===== src/rtl/pdp8l_xbr_arbiter.sv =====
// pdp8l_xbr_arbiter
// Owns the external 32Kx12 block RAM bus. The CPU memory controller has
// absolute priority and passes straight through combinationally. ARM register
// port accesses and DMA accesses are fitted into idle gaps of the CPU memory
// cycle and take turns with each other.
//
//  state   | meaning
//  S_IDLE  | RAM free for the CPU; start a secondary access when the CPU cycle is idle
//  S_GRANT | secondary access owns the RAM for RAMLAT clocks; read data taken on the last one
//  S_DONE  | one clock with the RAM enable low; results already posted to ARM/DMA side
module pdp8l_xbr_arbiter #(
    parameter int          RAMLAT  = 2,
    parameter logic [11:0] VERSION = 12'd1
) (
    input  logic        CLOCK,
    input  logic        RESET,

    input  logic        cpu_busy,
    input  logic        cpu_enab,
    input  logic        cpu_wena,
    input  logic [14:0] cpu_addr,
    input  logic [11:0] cpu_wdat,
    output logic [11:0] cpu_rdat,

    input  logic        dma_req,
    input  logic        dma_wena,
    input  logic [14:0] dma_addr,
    input  logic [11:0] dma_wdat,
    output logic [11:0] dma_rdat,
    output logic        dma_ack,

    input  logic        armwrite,
    input  logic [1:0]  armwaddr,
    input  logic [1:0]  armraddr,
    input  logic [31:0] armwdata,
    output logic [31:0] armrdata,

    output logic [14:0] xbraddr,
    output logic [11:0] xbrwdat,
    input  logic [11:0] xbrrdat,
    output logic        xbrenab,
    output logic        xbrwena
);

    typedef enum logic [1:0] {
        S_IDLE  = 2'd0,
        S_GRANT = 2'd1,
        S_DONE  = 2'd2
    } state_t;

    // Grant timer is a down-counter loaded with RAMLAT-1; terminal count is zero.
    localparam logic [2:0]  LAT_LOAD = 3'(RAMLAT - 1);
    localparam logic [31:0] IDENT    = {16'h5841, 4'h1, VERSION};

    state_t      state;
    logic [2:0]  grant_cnt;
    logic        grant_arm;     // current grant belongs to the ARM port
    logic        last_arm;      // most recently completed access was ARM

    // Registered secondary-side RAM drive
    logic        g_enab;
    logic        g_wena;
    logic [14:0] g_addr;
    logic [11:0] g_wdat;

    // Queued ARM access
    logic        arm_busy;
    logic        arm_ovrrun;
    logic        arm_wr;
    logic [14:0] arm_addr;
    logic [11:0] arm_wdat;

    // Result of the last completed ARM access
    logic        last_wr;
    logic [14:0] last_addr;
    logic [11:0] last_rdat;

    logic [15:0] conflicts;
    logic [7:0]  armcycles;
    logic [7:0]  dmacycles;

    logic        sec_pending;
    logic        pick_arm;
    logic [11:0] grant_rdat;
    logic        unused_armwdata;

    assign sec_pending = arm_busy | dma_req;
    // On a tie the port that was not served last wins; DMA counts as last after reset.
    assign pick_arm    = arm_busy & (~dma_req | ~last_arm);
    // A write reports back the data it stored; a read reports what the RAM returned.
    assign grant_rdat  = g_wena ? g_wdat : xbrrdat;

    assign unused_armwdata = ^{armwdata[30:29], armwdata[13:12]};

    // CPU owns the RAM combinationally whenever it enables it
    assign xbrenab  = cpu_enab | g_enab;
    assign xbrwena  = cpu_enab ? cpu_wena : g_wena;
    assign xbraddr  = cpu_enab ? cpu_addr : g_addr;
    assign xbrwdat  = cpu_enab ? cpu_wdat : g_wdat;
    assign cpu_rdat = xbrrdat;

    // Arbiter state machine, grant timer, result posting and ARM register writes
    always_ff @(posedge CLOCK) begin
        if (RESET) begin
            state      <= S_IDLE;
            grant_cnt  <= 3'd0;
            grant_arm  <= 1'b0;
            last_arm   <= 1'b0;
            g_enab     <= 1'b0;
            g_wena     <= 1'b0;
            g_addr     <= 15'd0;
            g_wdat     <= 12'd0;
            dma_ack    <= 1'b0;
            dma_rdat   <= 12'd0;
            arm_busy   <= 1'b0;
            arm_ovrrun <= 1'b0;
            arm_wr     <= 1'b0;
            arm_addr   <= 15'd0;
            arm_wdat   <= 12'd0;
            last_wr    <= 1'b0;
            last_addr  <= 15'd0;
            last_rdat  <= 12'd0;
            conflicts  <= 16'd0;
            armcycles  <= 8'd0;
            dmacycles  <= 8'd0;
        end else begin
            dma_ack <= 1'b0;

            case (state)
                S_IDLE: begin
                    g_enab <= 1'b0;
                    g_wena <= 1'b0;
                    // cpu_enab also blocks a start: the CPU would only steal it back next clock
                    if (!cpu_busy && !cpu_enab && sec_pending) begin
                        state     <= S_GRANT;
                        grant_cnt <= LAT_LOAD;
                        g_enab    <= 1'b1;
                        grant_arm <= pick_arm;
                        if (pick_arm) begin
                            g_wena <= arm_wr;
                            g_addr <= arm_addr;
                            g_wdat <= arm_wdat;
                        end else begin
                            g_wena <= dma_wena;
                            g_addr <= dma_addr;
                            g_wdat <= dma_wdat;
                        end
                    end
                end

                S_GRANT: begin
                    if (cpu_enab) begin
                        // CPU took the RAM mid-access: abandon it, requester stays pending
                        state  <= S_IDLE;
                        g_enab <= 1'b0;
                        g_wena <= 1'b0;
                        if (conflicts != 16'hFFFF) begin
                            conflicts <= conflicts + 16'd1;
                        end
                    end else if (grant_cnt == 3'd0) begin
                        state  <= S_DONE;
                        g_enab <= 1'b0;
                        g_wena <= 1'b0;
                        if (grant_arm) begin
                            arm_busy  <= 1'b0;
                            last_wr   <= g_wena;
                            last_addr <= g_addr;
                            last_rdat <= grant_rdat;
                            armcycles <= armcycles + 8'd1;
                            last_arm  <= 1'b1;
                        end else begin
                            dma_ack   <= 1'b1;
                            dma_rdat  <= grant_rdat;
                            dmacycles <= dmacycles + 8'd1;
                            last_arm  <= 1'b0;
                        end
                    end else begin
                        grant_cnt <= grant_cnt - 3'd1;
                    end
                end

                S_DONE: begin
                    state <= S_IDLE;
                end

                default: begin
                    state  <= S_IDLE;
                    g_enab <= 1'b0;
                    g_wena <= 1'b0;
                end
            endcase

            // ARM register writes come after the FSM so a counter clear wins over an increment
            if (armwrite) begin
                case (armwaddr)
                    2'd1: begin
                        if (arm_busy) begin
                            arm_ovrrun <= 1'b1;
                        end else begin
                            arm_busy <= 1'b1;
                            arm_wr   <= armwdata[31];
                            arm_addr <= armwdata[28:14];
                            arm_wdat <= armwdata[11:0];
                        end
                    end
                    2'd2: begin
                        conflicts  <= 16'd0;
                        armcycles  <= 8'd0;
                        dmacycles  <= 8'd0;
                        arm_ovrrun <= 1'b0;
                    end
                    default: ;
                endcase
            end
        end
    end

    // ARM register read mux
    always_comb begin
        armrdata = 32'h0000_0000;
        case (armraddr)
            2'd0:    armrdata = IDENT;
            2'd1:    armrdata = {arm_busy, arm_ovrrun, last_wr, last_addr, 2'b00, last_rdat};
            2'd2:    armrdata = {conflicts, armcycles, dmacycles};
            default: armrdata = 32'h0000_0000;
        endcase
    end

endmodule

===== config.mk =====
export PLATFORM = asap7
export DESIGN_NAME = pdp8l_xbr_arbiter
export DESIGN_NICKNAME = d
export VERILOG_FILES = /design/src/rtl/pdp8l_xbr_arbiter.sv
export SDC_FILE = /design/constraint.sdc
export NUM_CORES = 1
export LEC_CHECK = 0
export CAP_MARGIN = 30
export CORE_MARGIN = 2.5
export CORE_UTILIZATION = 25
export CORNER = BC
export CTS_CLUSTER_SIZE = 25
export DETAILED_ROUTE_END_ITERATION = 8
export DONT_BUFFER_PORTS = 1
export HOLD_SLACK_MARGIN = 3.0
export MAX_ROUTING_LAYER = M5
export PLACE_DENSITY_LB_ADDON = 0.12
export SLEW_MARGIN = 10
export SYNTH_ARGS = -nofsm -noshare
export SYNTH_HDL_FRONTEND = slang
export SYNTH_SLANG_ARGS = --single-unit
export TNS_END_PERCENT = 100

===== constraint.sdc =====
# times in ps, capacitances in fF
create_clock -name CLOCK -period 543 [get_ports CLOCK]
set_input_delay 27.15 -clock CLOCK [delete_from_list [all_inputs] [get_ports CLOCK]]
set_output_delay 27.15 -clock CLOCK [all_outputs]
set_load 3 [all_outputs]

==> flow_summary.ini, run 1 <==
[critical_path]
critPathKind = reg -> reg
cp_max_fo = 29
reg2reg_depth = 8
cp.required_ps = 602
cp.arrival_ps = 335
cp-end-kind = register
setup.worst_path.start_class = register

[route]
via_per_inst = 6.85
wl_m3_mm = 1.25
num_vias = 7435
wl_per_cell_um = 2.77
drc_errors = 0
wl_m4_um = 302
wirelength_mm = 3.01
wl_m2_mm = 1.33
first_pass_iters = 3
drtAntennaViolNets = 0
drt_iter0_drc = 147

[clock_network]
clk_path_buf_depth = 2
insertion_delay_ps = 64
cts_sinks = 139
cts_root_buf = BUFx4
htree_levels = 4
cts_tree = built
path_clk_slew_ps = 12
cts_made_buffers = 17

[yosys]
synth-main-ff-cell = DFFHQNx1
synthArstFlopShare_pct = 0
syn_nets = 853
avgSynthCellArea_sq_um = 0.137
ys_seq_area_share_pct = 39.9
synth-seq-cells = 139
syn_inst = 743
yosysWarnings = 1
ys_types = 35
netlist_area_sq_um = 102

[global_routing]
grt_overflow_total = 0
grt_max_degree = 48
gr-usage-all-layers_pct = 7.25
grt_pass1_vias = 6960
grt_pass1_wl_mm = 4.31

[power]
powerDensity_nw_per_um2 = 7690
cellLeakagePower_nw = 74.3
ir_worst_vdd_mv = 1.85

[timing]
layout_worst_path_cycle_share_pct = 50.7
hold_viol_final = 0
grt_setup_unrepaired = false
layout_setup_ws_ps = 267
finClkSkew_ps = 3.99
maxSlewViolCount = 0
fin_setup_tns_ps = 0
setup_violations = 0
fmax_mhz = 3630
slew_headroom_pct = 39.4
fin_crit_ps = 276
worst_pin_slew_ps = 194

[floorplan]
rows = 73
ios = 196
dieArea_sq_um = 633
core-area_sq_um = 396
fp.dieH_um = 25.2
die_x_um = 25.2
initial_utilization_pct = 25.7

[placed_design]
dp_slack_ps = 257
gp_congestion = 0.585
dp_cells = 824
numPortBuffers = 0
post-dp-hpwl_mm = 2.26

[layout]
fin_nets = 1037
diodes = 0
drive_above_1_share_pct = 47.0
area_growth_pct = 21.9
final_cells = 1086
fillers = 1819

[worst_hold_path]
hold-path-cell-count = 3
min_path_type = in -> reg

[flow_run]
drv_cap = 0

[outcome]
outcome = complete, no violations
cell type report:
cell class / instances / area [sq um] / share of cell area, %
Clock buffer: 20 / 4.36 / 3.52
Clock inverter: 12 / 1.01 / 0.812
Inverter: 51 / 2.27 / 1.84
Multi-Input combinational cell: 481 / 53.0 / 42.8
Sequential cell: 139 / 40.5 / 32.7
Tap cell: 146 / 4.26 / 3.44
Timing Repair Buffer: 237 / 18.4 / 14.8
cells by family (layout without fill, tap and decap cells):
logic type | Yosys count | after routing | synth area share (%)
AND/OR/NAND/NOR | 232 | 232 | 20.9
AO/OA/AOI/OAI | 231 | 231 | 28.4
flip-flops | 139 | 139 | 39.9
buffers and inverters | 123 | 320 | 7.93
XOR/XNOR | 18 | 18 | 2.87
per-layer routing:
layer | track usage [%] | part of all wire, %
M7 | - | 0
M2 | 13.1 | 44
M4 | 3.12 | 10
M6 | - | 0
M3 | 9.53 | 42
M5 | 1.73 | 4.2
layout by cell type (no fill, tap or decap), drive strengths merged:
cell type / n
BUF: 257
DFFHQN: 139
NAND2: 99
OA211: 75
INV: 63
AND2: 44
AO21: 41
AOI211: 40
OAI22: 36
NOR2: 22
OA21: 20
OR3: 19
OR4: 16
XOR2: 14
AND3: 14
OAI21: 9
AOI21: 9
OR5: 7
OR2: 6
XNOR2: 4
AND4: 3
NAND3: 1
AO32: 1
NOR3: 1
registers in the layout, summed over array words and instances, names as in the netlist, 2 cells and up:
name       flops
arm_addr      15
arm_wdat      12
armcycles      8
conflicts     16
dma_rdat      12
dmacycles      8
g_addr        15
g_wdat        12
grant_cnt      3
last_addr     15
last_rdat     12
state          2
synth_stat cells (all sizes together) (16+ instances only):
| library cell | number | area [sq um] |
|---|---|---|
| AND2 | 44 | 3.85 |
| AO21 | 41 | 3.59 |
| AOI211 | 40 | 7.00 |
| BUF | 72 | 5.79 |
| DFFHQN | 139 | 40.5 |
| INV | 51 | 2.27 |
| NAND2 | 99 | 8.66 |
| NOR2 | 22 | 1.92 |
| OA21 | 20 | 2.04 |
| OA211 | 75 | 8.75 |
| OAI22 | 36 | 5.25 |
| OR3 | 19 | 1.71 |
| OR4 | 16 | 1.69 |
path summary, 6_finish.rpt:
kind	slack, ps	end	from
worst min-delay path	7	dma_rdat[2]$_SDFFE_PP0P_	RESET
worst max register to register	267	g_wdat[9]$_SDFFE_PP0P_	arm_busy$_SDFF_PP0_
worst min register to register	36	dma_rdat[3]$_SDFFE_PP0P_	dma_rdat[3]$_SDFFE_PP0P_
worst max-delay path	267	g_wdat[9]$_SDFFE_PP0P_	arm_busy$_SDFF_PP0_
through the flow:
stage / cell area, sq um / hold slack (ps) / power (W) / util, %
floorplan: 102 / 32.2 / 0.000506 / -
global placement: 100 / 29.1 / 0.000503 / 25.3
detailed placement: 101 / 29.7 / 0.000505 / 25.6
CTS: 119 / -9.44 / 0.000953 / 30.1
global route: 124 / 3.09 / 0.000981 / 31.3
finish: 124 / 6.79 / 0.000952 / 31.3
power breakdown:
part           switching, W  leakage [nW]  internal, W
Sequential        0.0000100          22.8     0.000402
Combinational     0.0000611          46.5    0.0000625
Clock              0.000176          4.94     0.000240
Total              0.000247          74.3     0.000705
worst max-delay path, stage by stage (launching register included):
cell and delay (ps):
DFFHQNx1 51, INVx1 20, OAI21x1 57, BUFx3 55, NAND2x1 15, BUFx2 15, OA211x2 19, BUFx2 14
AOI211x1 7
repair_timing:
item	in CTS	in global routing
gates resized for setup	0	0
setup buffers	0	0
hold endpoints to repair	89	31
hold buffers	172	56
No activity file was read; power rests on OpenSTA's default activity.
==> inputs of run 2 (changes only) <==
==> constraint.sdc (replaced) <==
# times in ps, capacitances in fF
create_clock -name CLOCK -period 250 [get_ports CLOCK]
set_input_delay 12.5 -clock CLOCK [delete_from_list [all_inputs] [get_ports CLOCK]]
set_output_delay 12.5 -clock CLOCK [all_outputs]
set_load 3 [all_outputs]
==> run 2 against run 1 <==
First-iteration DRC count shrank 25%. Sequential power rose by 120%. Wire length up 2.0%. Critical path type unchanged. Largest cell class unchanged. Largest power group unchanged.
==> flow_summary.ini, run 2 (synthesis results as in run 1) <==
[outcome]
outcome = complete, no violations

[floorplan]
ios = 196
die_x_um = 25.2
rows = 73
dieArea_sq_um = 633
fp.dieH_um = 25.2
initial_utilization_pct = 25.7
core-area_sq_um = 396

[critical_path]
endpoint = armcycles[5]$_SDFF_PP0_
rr_endpoint = armcycles[5]$_SDFF_PP0_
cp-end-kind = register
r2r_start = grant_cnt[0]$_SDFFE_PP0P_
critPathKind = reg -> reg
rrSetupSlack_ps = 31
setup.worst_path.start_class = register
cp.required_ps = 305
cp_max_fo = 12
crit_path_start = grant_cnt[0]$_SDFFE_PP0P_
cp.arrival_ps = 274
reg2reg_depth = 5

[route]
drc_errors = 0
drt_iter0_drc = 110
wl_per_cell_um = 2.57
num_vias = 8004
wirelength_mm = 3.07
via_per_inst = 6.68
drtAntennaViolNets = 0
first_pass_iters = 4

[layout]
largest_reg_flops = 16
final_common_cell = BUFx2
regMostFlops = conflicts
fillers = 1842
drive_above_1_share_pct = 52.7
fin_nets = 1149
area_growth_pct = 30.6
diodes = 0
final_cells = 1198
final_area_sq_um = 133
final_cell_mix = BUFx2 (331), DFFHQNx1 (139), NAND2x1 (99)

[power]
power.switching_w = 0.000546
internal-power_w = 0.00168
cellLeakagePower_nw = 81.5
power.total_w = 0.00223
powerDensity_nw_per_um2 = 16800
power_frac_seq_pct = 40.1
pwr-share-comb_pct = 13.6
p_sw_share_pct = 24.5
clkPwrFrac_pct = 46.3
ir_worst_vdd_mv = 5.54

[global_routing]
grt_pass1_vias = 6965
grt_max_degree = 51
grt_busiest_layer = M2
grt_overflow_total = 0
grt_use_m4_pct = 2.97
gr-usage-all-layers_pct = 7.19
global_route.usage.m2_pct = 12.9
grt_pass1_wl_mm = 4.29
grt_use_m3_pct = 9.40

[timing]
finClkSkew_ps = 4.27
layout_worst_path_cycle_share_pct = 87.6
grt_setup_unrepaired = false
timing.hold.ws_ps = 9.94
fin_crit_ps = 219
maxSlewViolCount = 0
hold_viol_final = 0
worst_pin_slew_ps = 126
setup_violations = 0
fmax_mhz = 4570
slew_headroom_pct = 60.5
fin_setup_tns_ps = 0

[worst_hold_path]
min_path_type = in -> reg

[clock_network]
cts_made_buffers = 17
clk_path_buf_depth = 2
htree_levels = 4
path_clk_slew_ps = 13
cts_root_buf = BUFx4
cts_resized = 0
insertion_delay_ps = 64
cts_tree = built
cts_sinks = 139

[placed_design]
gp_congestion = 0.584
place_area_sq_um = 102
dp_cells = 833
numPortBuffers = 0
post-dp-hpwl_mm = 2.27

[flow_run]
drv_cap = 0
==> run 2: cell types whose count changed in the layout (fill, tap and decap cells not counted), sizes merged <==
cell  before  now
BUF      257  373
INV       63   59
==> run 2: worst max-delay path: stages (launching register included) <==
cell,delay (ps)
DFFHQNx1,54
NAND3x2,13
OR5x1,61
OR4x1,40
XOR2x2,27
AND2x2,14
==> run 2: layout make-up <==
type                    count  area, sq um  share of cell area (%)
inverters                  51         2.27                    1.71
flip-flops and latches    139         40.5                    30.5
repair buffers            349         26.4                    19.9
well taps                 146         4.26                    3.21
clock inverters             8        0.744                   0.560
multi-input cells         481         53.0                    39.9
clock buffers              24         5.50                    4.14
==> run 2: worst min-delay path by stage <==
stage / from / endpoint / slack [ps] / depth (start not counted)
after floorplan: RESET / conflicts[4]$_SDFF_PP0_ / 18 / 2
after global placement: RESET / arm_ovrrun$_SDFFE_PP0P_ / 14 / 1
after detailed placement: RESET / arm_ovrrun$_SDFFE_PP0P_ / 15 / 1
after CTS: dma_wdat[10] / g_wdat[10]$_SDFFE_PP0P_ / -38 / 3
after global routing: xbrrdat[5] / dma_rdat[5]$_SDFFE_PP0P_ / 7 / 7
final: dma_req / state[0]$_SDFFE_PP0P_ / 10 / 6
==> run 2: repair_timing <==
| action | in CTS | in global routing |
|---|---|---|
| hold buffers | 177 | 154 |
| setup endpoints to repair | 0 | 0 |
| hold endpoints to repair | 105 | 71 |
| setup buffers | 0 | 0 |
==> run 2: per-layer routing <==
metal / routed length, um / vias to the layer above / part of all wire [%]
M7: 0 / - / 0
M6: 0 / 0 / 0
M5: 143 / 0 / 4.7
M4: 267 / 124 / 8.7
M3: 1300 / 389 / 42
M2: 1360 / 4309 / 44
M1: - / 3182 / -
==> run 2: power by group through the flow <==
stage | Clock, W | Combinational (W) | Sequential, W
2_1_floorplan | 0 | 0.000183 | 0.000916
3_3_place_gp | 0 | 0.000177 | 0.000919
3_5_place_dp | 0 | 0.000177 | 0.000920
4_1_cts | 0.00105 | 0.000250 | 0.000894
5_1_grt | 0.00108 | 0.000319 | 0.000894
6_report | 0.00103 | 0.000303 | 0.000893
==> run 2: per-stage QoR <==
step,utilization [%],setup WS (ps)
after floorplan,-,49.8
after global placement,25.7,28.8
after detailed placement,25.7,28.4
after CTS,30.5,29.9
after global routing,33.5,17.9
final,33.5,31.0
==> inputs of run 3 (changes only) <==
--- a/config.mk
+++ b/config.mk
@@ -12,6 +12,7 @@
 export CTS_CLUSTER_SIZE = 25
 export DETAILED_ROUTE_END_ITERATION = 8
 export DONT_BUFFER_PORTS = 1
+export GPL_TIMING_DRIVEN = 0
 export HOLD_SLACK_MARGIN = 3.0
 export MAX_ROUTING_LAYER = M5
 export PLACE_DENSITY_LB_ADDON = 0.12
==> constraint.sdc (replaced) <==
# times in ps, capacitances in fF
create_clock -name CLOCK -period 250 [get_ports CLOCK]
set_input_delay 12.5 -clock CLOCK [delete_from_list [all_inputs] [get_ports CLOCK]]
set_output_delay 12.5 -clock CLOCK [all_outputs]
set_load 2 [all_outputs]
==> run 3 against run 2 <==
Clock-buffer cell count increased by 2. Largest power group unchanged. Register-to-register slack got worse by 23 ps. Highest routed layer unchanged. Cell area increased by 1.4%. Worst setup slack got worse by 23 ps. Clock skew decreased by 0.39 ps. Critical path type unchanged. Hold slack got worse by 5.1 ps.
==> flow_summary.ini, run 3 (synthesis results as in run 1) <==
[critical_path]
cp_max_fo = 10
cp.required_ps = 305
critPathKind = reg -> reg
cp.arrival_ps = 298
setup.worst_path.start_class = register
cp-end-kind = register

[layout]
largest_reg_flops = 16
final_common_cell = BUFx2
seq_area_sq_um = 40.5
regMostFlops = conflicts
diodes = 0
final_cell_mix = BUFx2 (369), DFFHQNx1 (138), NAND2x1 (99)
fillers = 1875
area_growth_pct = 32.4
drive_above_1_share_pct = 54.1
fin_nets = 1181
final_cells = 1229
fin_util_pct = 34.0
multi_input_area_sq_um = 53.0

[route]
first_pass_iters = 4
num_vias = 8183
drt_iter0_drc = 181
via_per_inst = 6.66
wirelength_mm = 3.33
wl_per_cell_um = 2.71
drtAntennaViolNets = 0
drc_errors = 0

[outcome]
outcome = complete, no violations

[clock_network]
cts_tree = built
cts_root_buf = BUFx4
cts_sinks = 139
clk_path_buf_depth = 2
cts_made_buffers = 17
insertion_delay_ps = 63
htree_levels = 4
path_clk_slew_ps = 13

[power]
ir_worst_vdd_mv = 5.41
cellLeakagePower_nw = 83.0
powerDensity_nw_per_um2 = 16300

[timing]
worst_pin_slew_ps = 54.0
fmax_mhz = 4130
hold_viol_final = 0
maxSlewViolCount = 0
layout_worst_path_cycle_share_pct = 96.9
finClkSkew_ps = 3.87
fin_setup_tns_ps = 0
setup_violations = 0
fin_crit_ps = 242
slew_headroom_pct = 83.1
grt_setup_unrepaired = false

[floorplan]
core-area_sq_um = 396
die_x_um = 25.2
ios = 196
initial_utilization_pct = 25.7
rows = 73
fp.dieH_um = 25.2
dieArea_sq_um = 633

[global_routing]
grt_max_degree = 17
grt_overflow_total = 0
gr-usage-all-layers_pct = 7.82
grt_pass1_wl_mm = 4.61
grt_pass1_vias = 7360

[placed_design]
numPortBuffers = 0
dp_cells = 889
gp_congestion = 0.589
post-dp-hpwl_mm = 2.67

[flow_run]
drv_cap = 0

[worst_hold_path]
min_path_type = in -> reg
## run 3: changes by cell type in the layout (fill, tap and decap cells not counted), sizes merged
cell / change
BUF: +34
INV: -4
CKINVDC: +1
## run 3: per-stage QoR
stage	power [W]	cell area [sq um]	setup slack [ps]	hold WS [ps]
global route	0.00225	135	1.93	2.62
finish	0.00219	135	7.77	4.81
CTS	0.00217	126	4.92	-34.4
global placement	0.00112	106	28.4	19.8
detailed placement	0.00112	106	28.6	20.0
floorplan	0.00109	102	49.8	17.5
## run 3: report_power, final
group          switching, W  internal (W)  leakage (nW)
sequential        0.0000209      0.000873          22.9
combinational      0.000150      0.000160          54.5
clock              0.000359      0.000627          5.57
## run 3: layout make-up
cell class / count / area share (%)
multi-input combinational: 481 / 39.4
sequential: 139 / 30.1
timing repair buffer: 309 / 16.7
buffer: 72 / 4.30
clock buffer: 26 / 4.07
tap: 146 / 3.16
inverter: 51 / 1.69
clock inverter: 5 / 0.477
## run 3: routing by layer
layer  up-vias  track usage [%]  routed length (um)
M7           -                -                   0
M6           0                -                   0
M5           0             1.83                 137
M4         115             3.22                 307
M3         409             11.2                1510
M2        4413             13.1                1380
M1        3246                -                   -
## run 3: worst paths after layout
path | start | endpoint | slack, ps | cells past startpoint
setup / recovery | arm_busy$_SDFF_PP0_ | g_addr[7]$_SDFFE_PP0P_ | 8 | 10
hold / removal | dma_addr[3] | g_addr[3]$_SDFFE_PP0P_ | 5 | 6
setup reg to reg | arm_busy$_SDFF_PP0_ | g_addr[7]$_SDFFE_PP0P_ | 8 | 10
hold reg to reg | last_arm$_SDFFE_PP0P_ | last_arm$_SDFFE_PP0P_ | 39 | 1
## run 3: what timing repair did
action / 4_1_cts / 5_1_grt
endpoints found under the setup margin: 0 / 4
resized for setup: 0 / 1
hold buffers: 187 / 122
setup buffers: 0 / 0
hold endpoints to repair: 132 / 59
## run 3: critical path, stage by stage, from the launching register on
cell      delay (ps)
DFFHQNx2          52
INVx1             17
OAI21x1           13
BUFx3             26
BUFx2             32
NAND2x1            9
BUFx2             14
OA211x2           24
BUFx2             14
AOI211x1           9
BUFx2             16
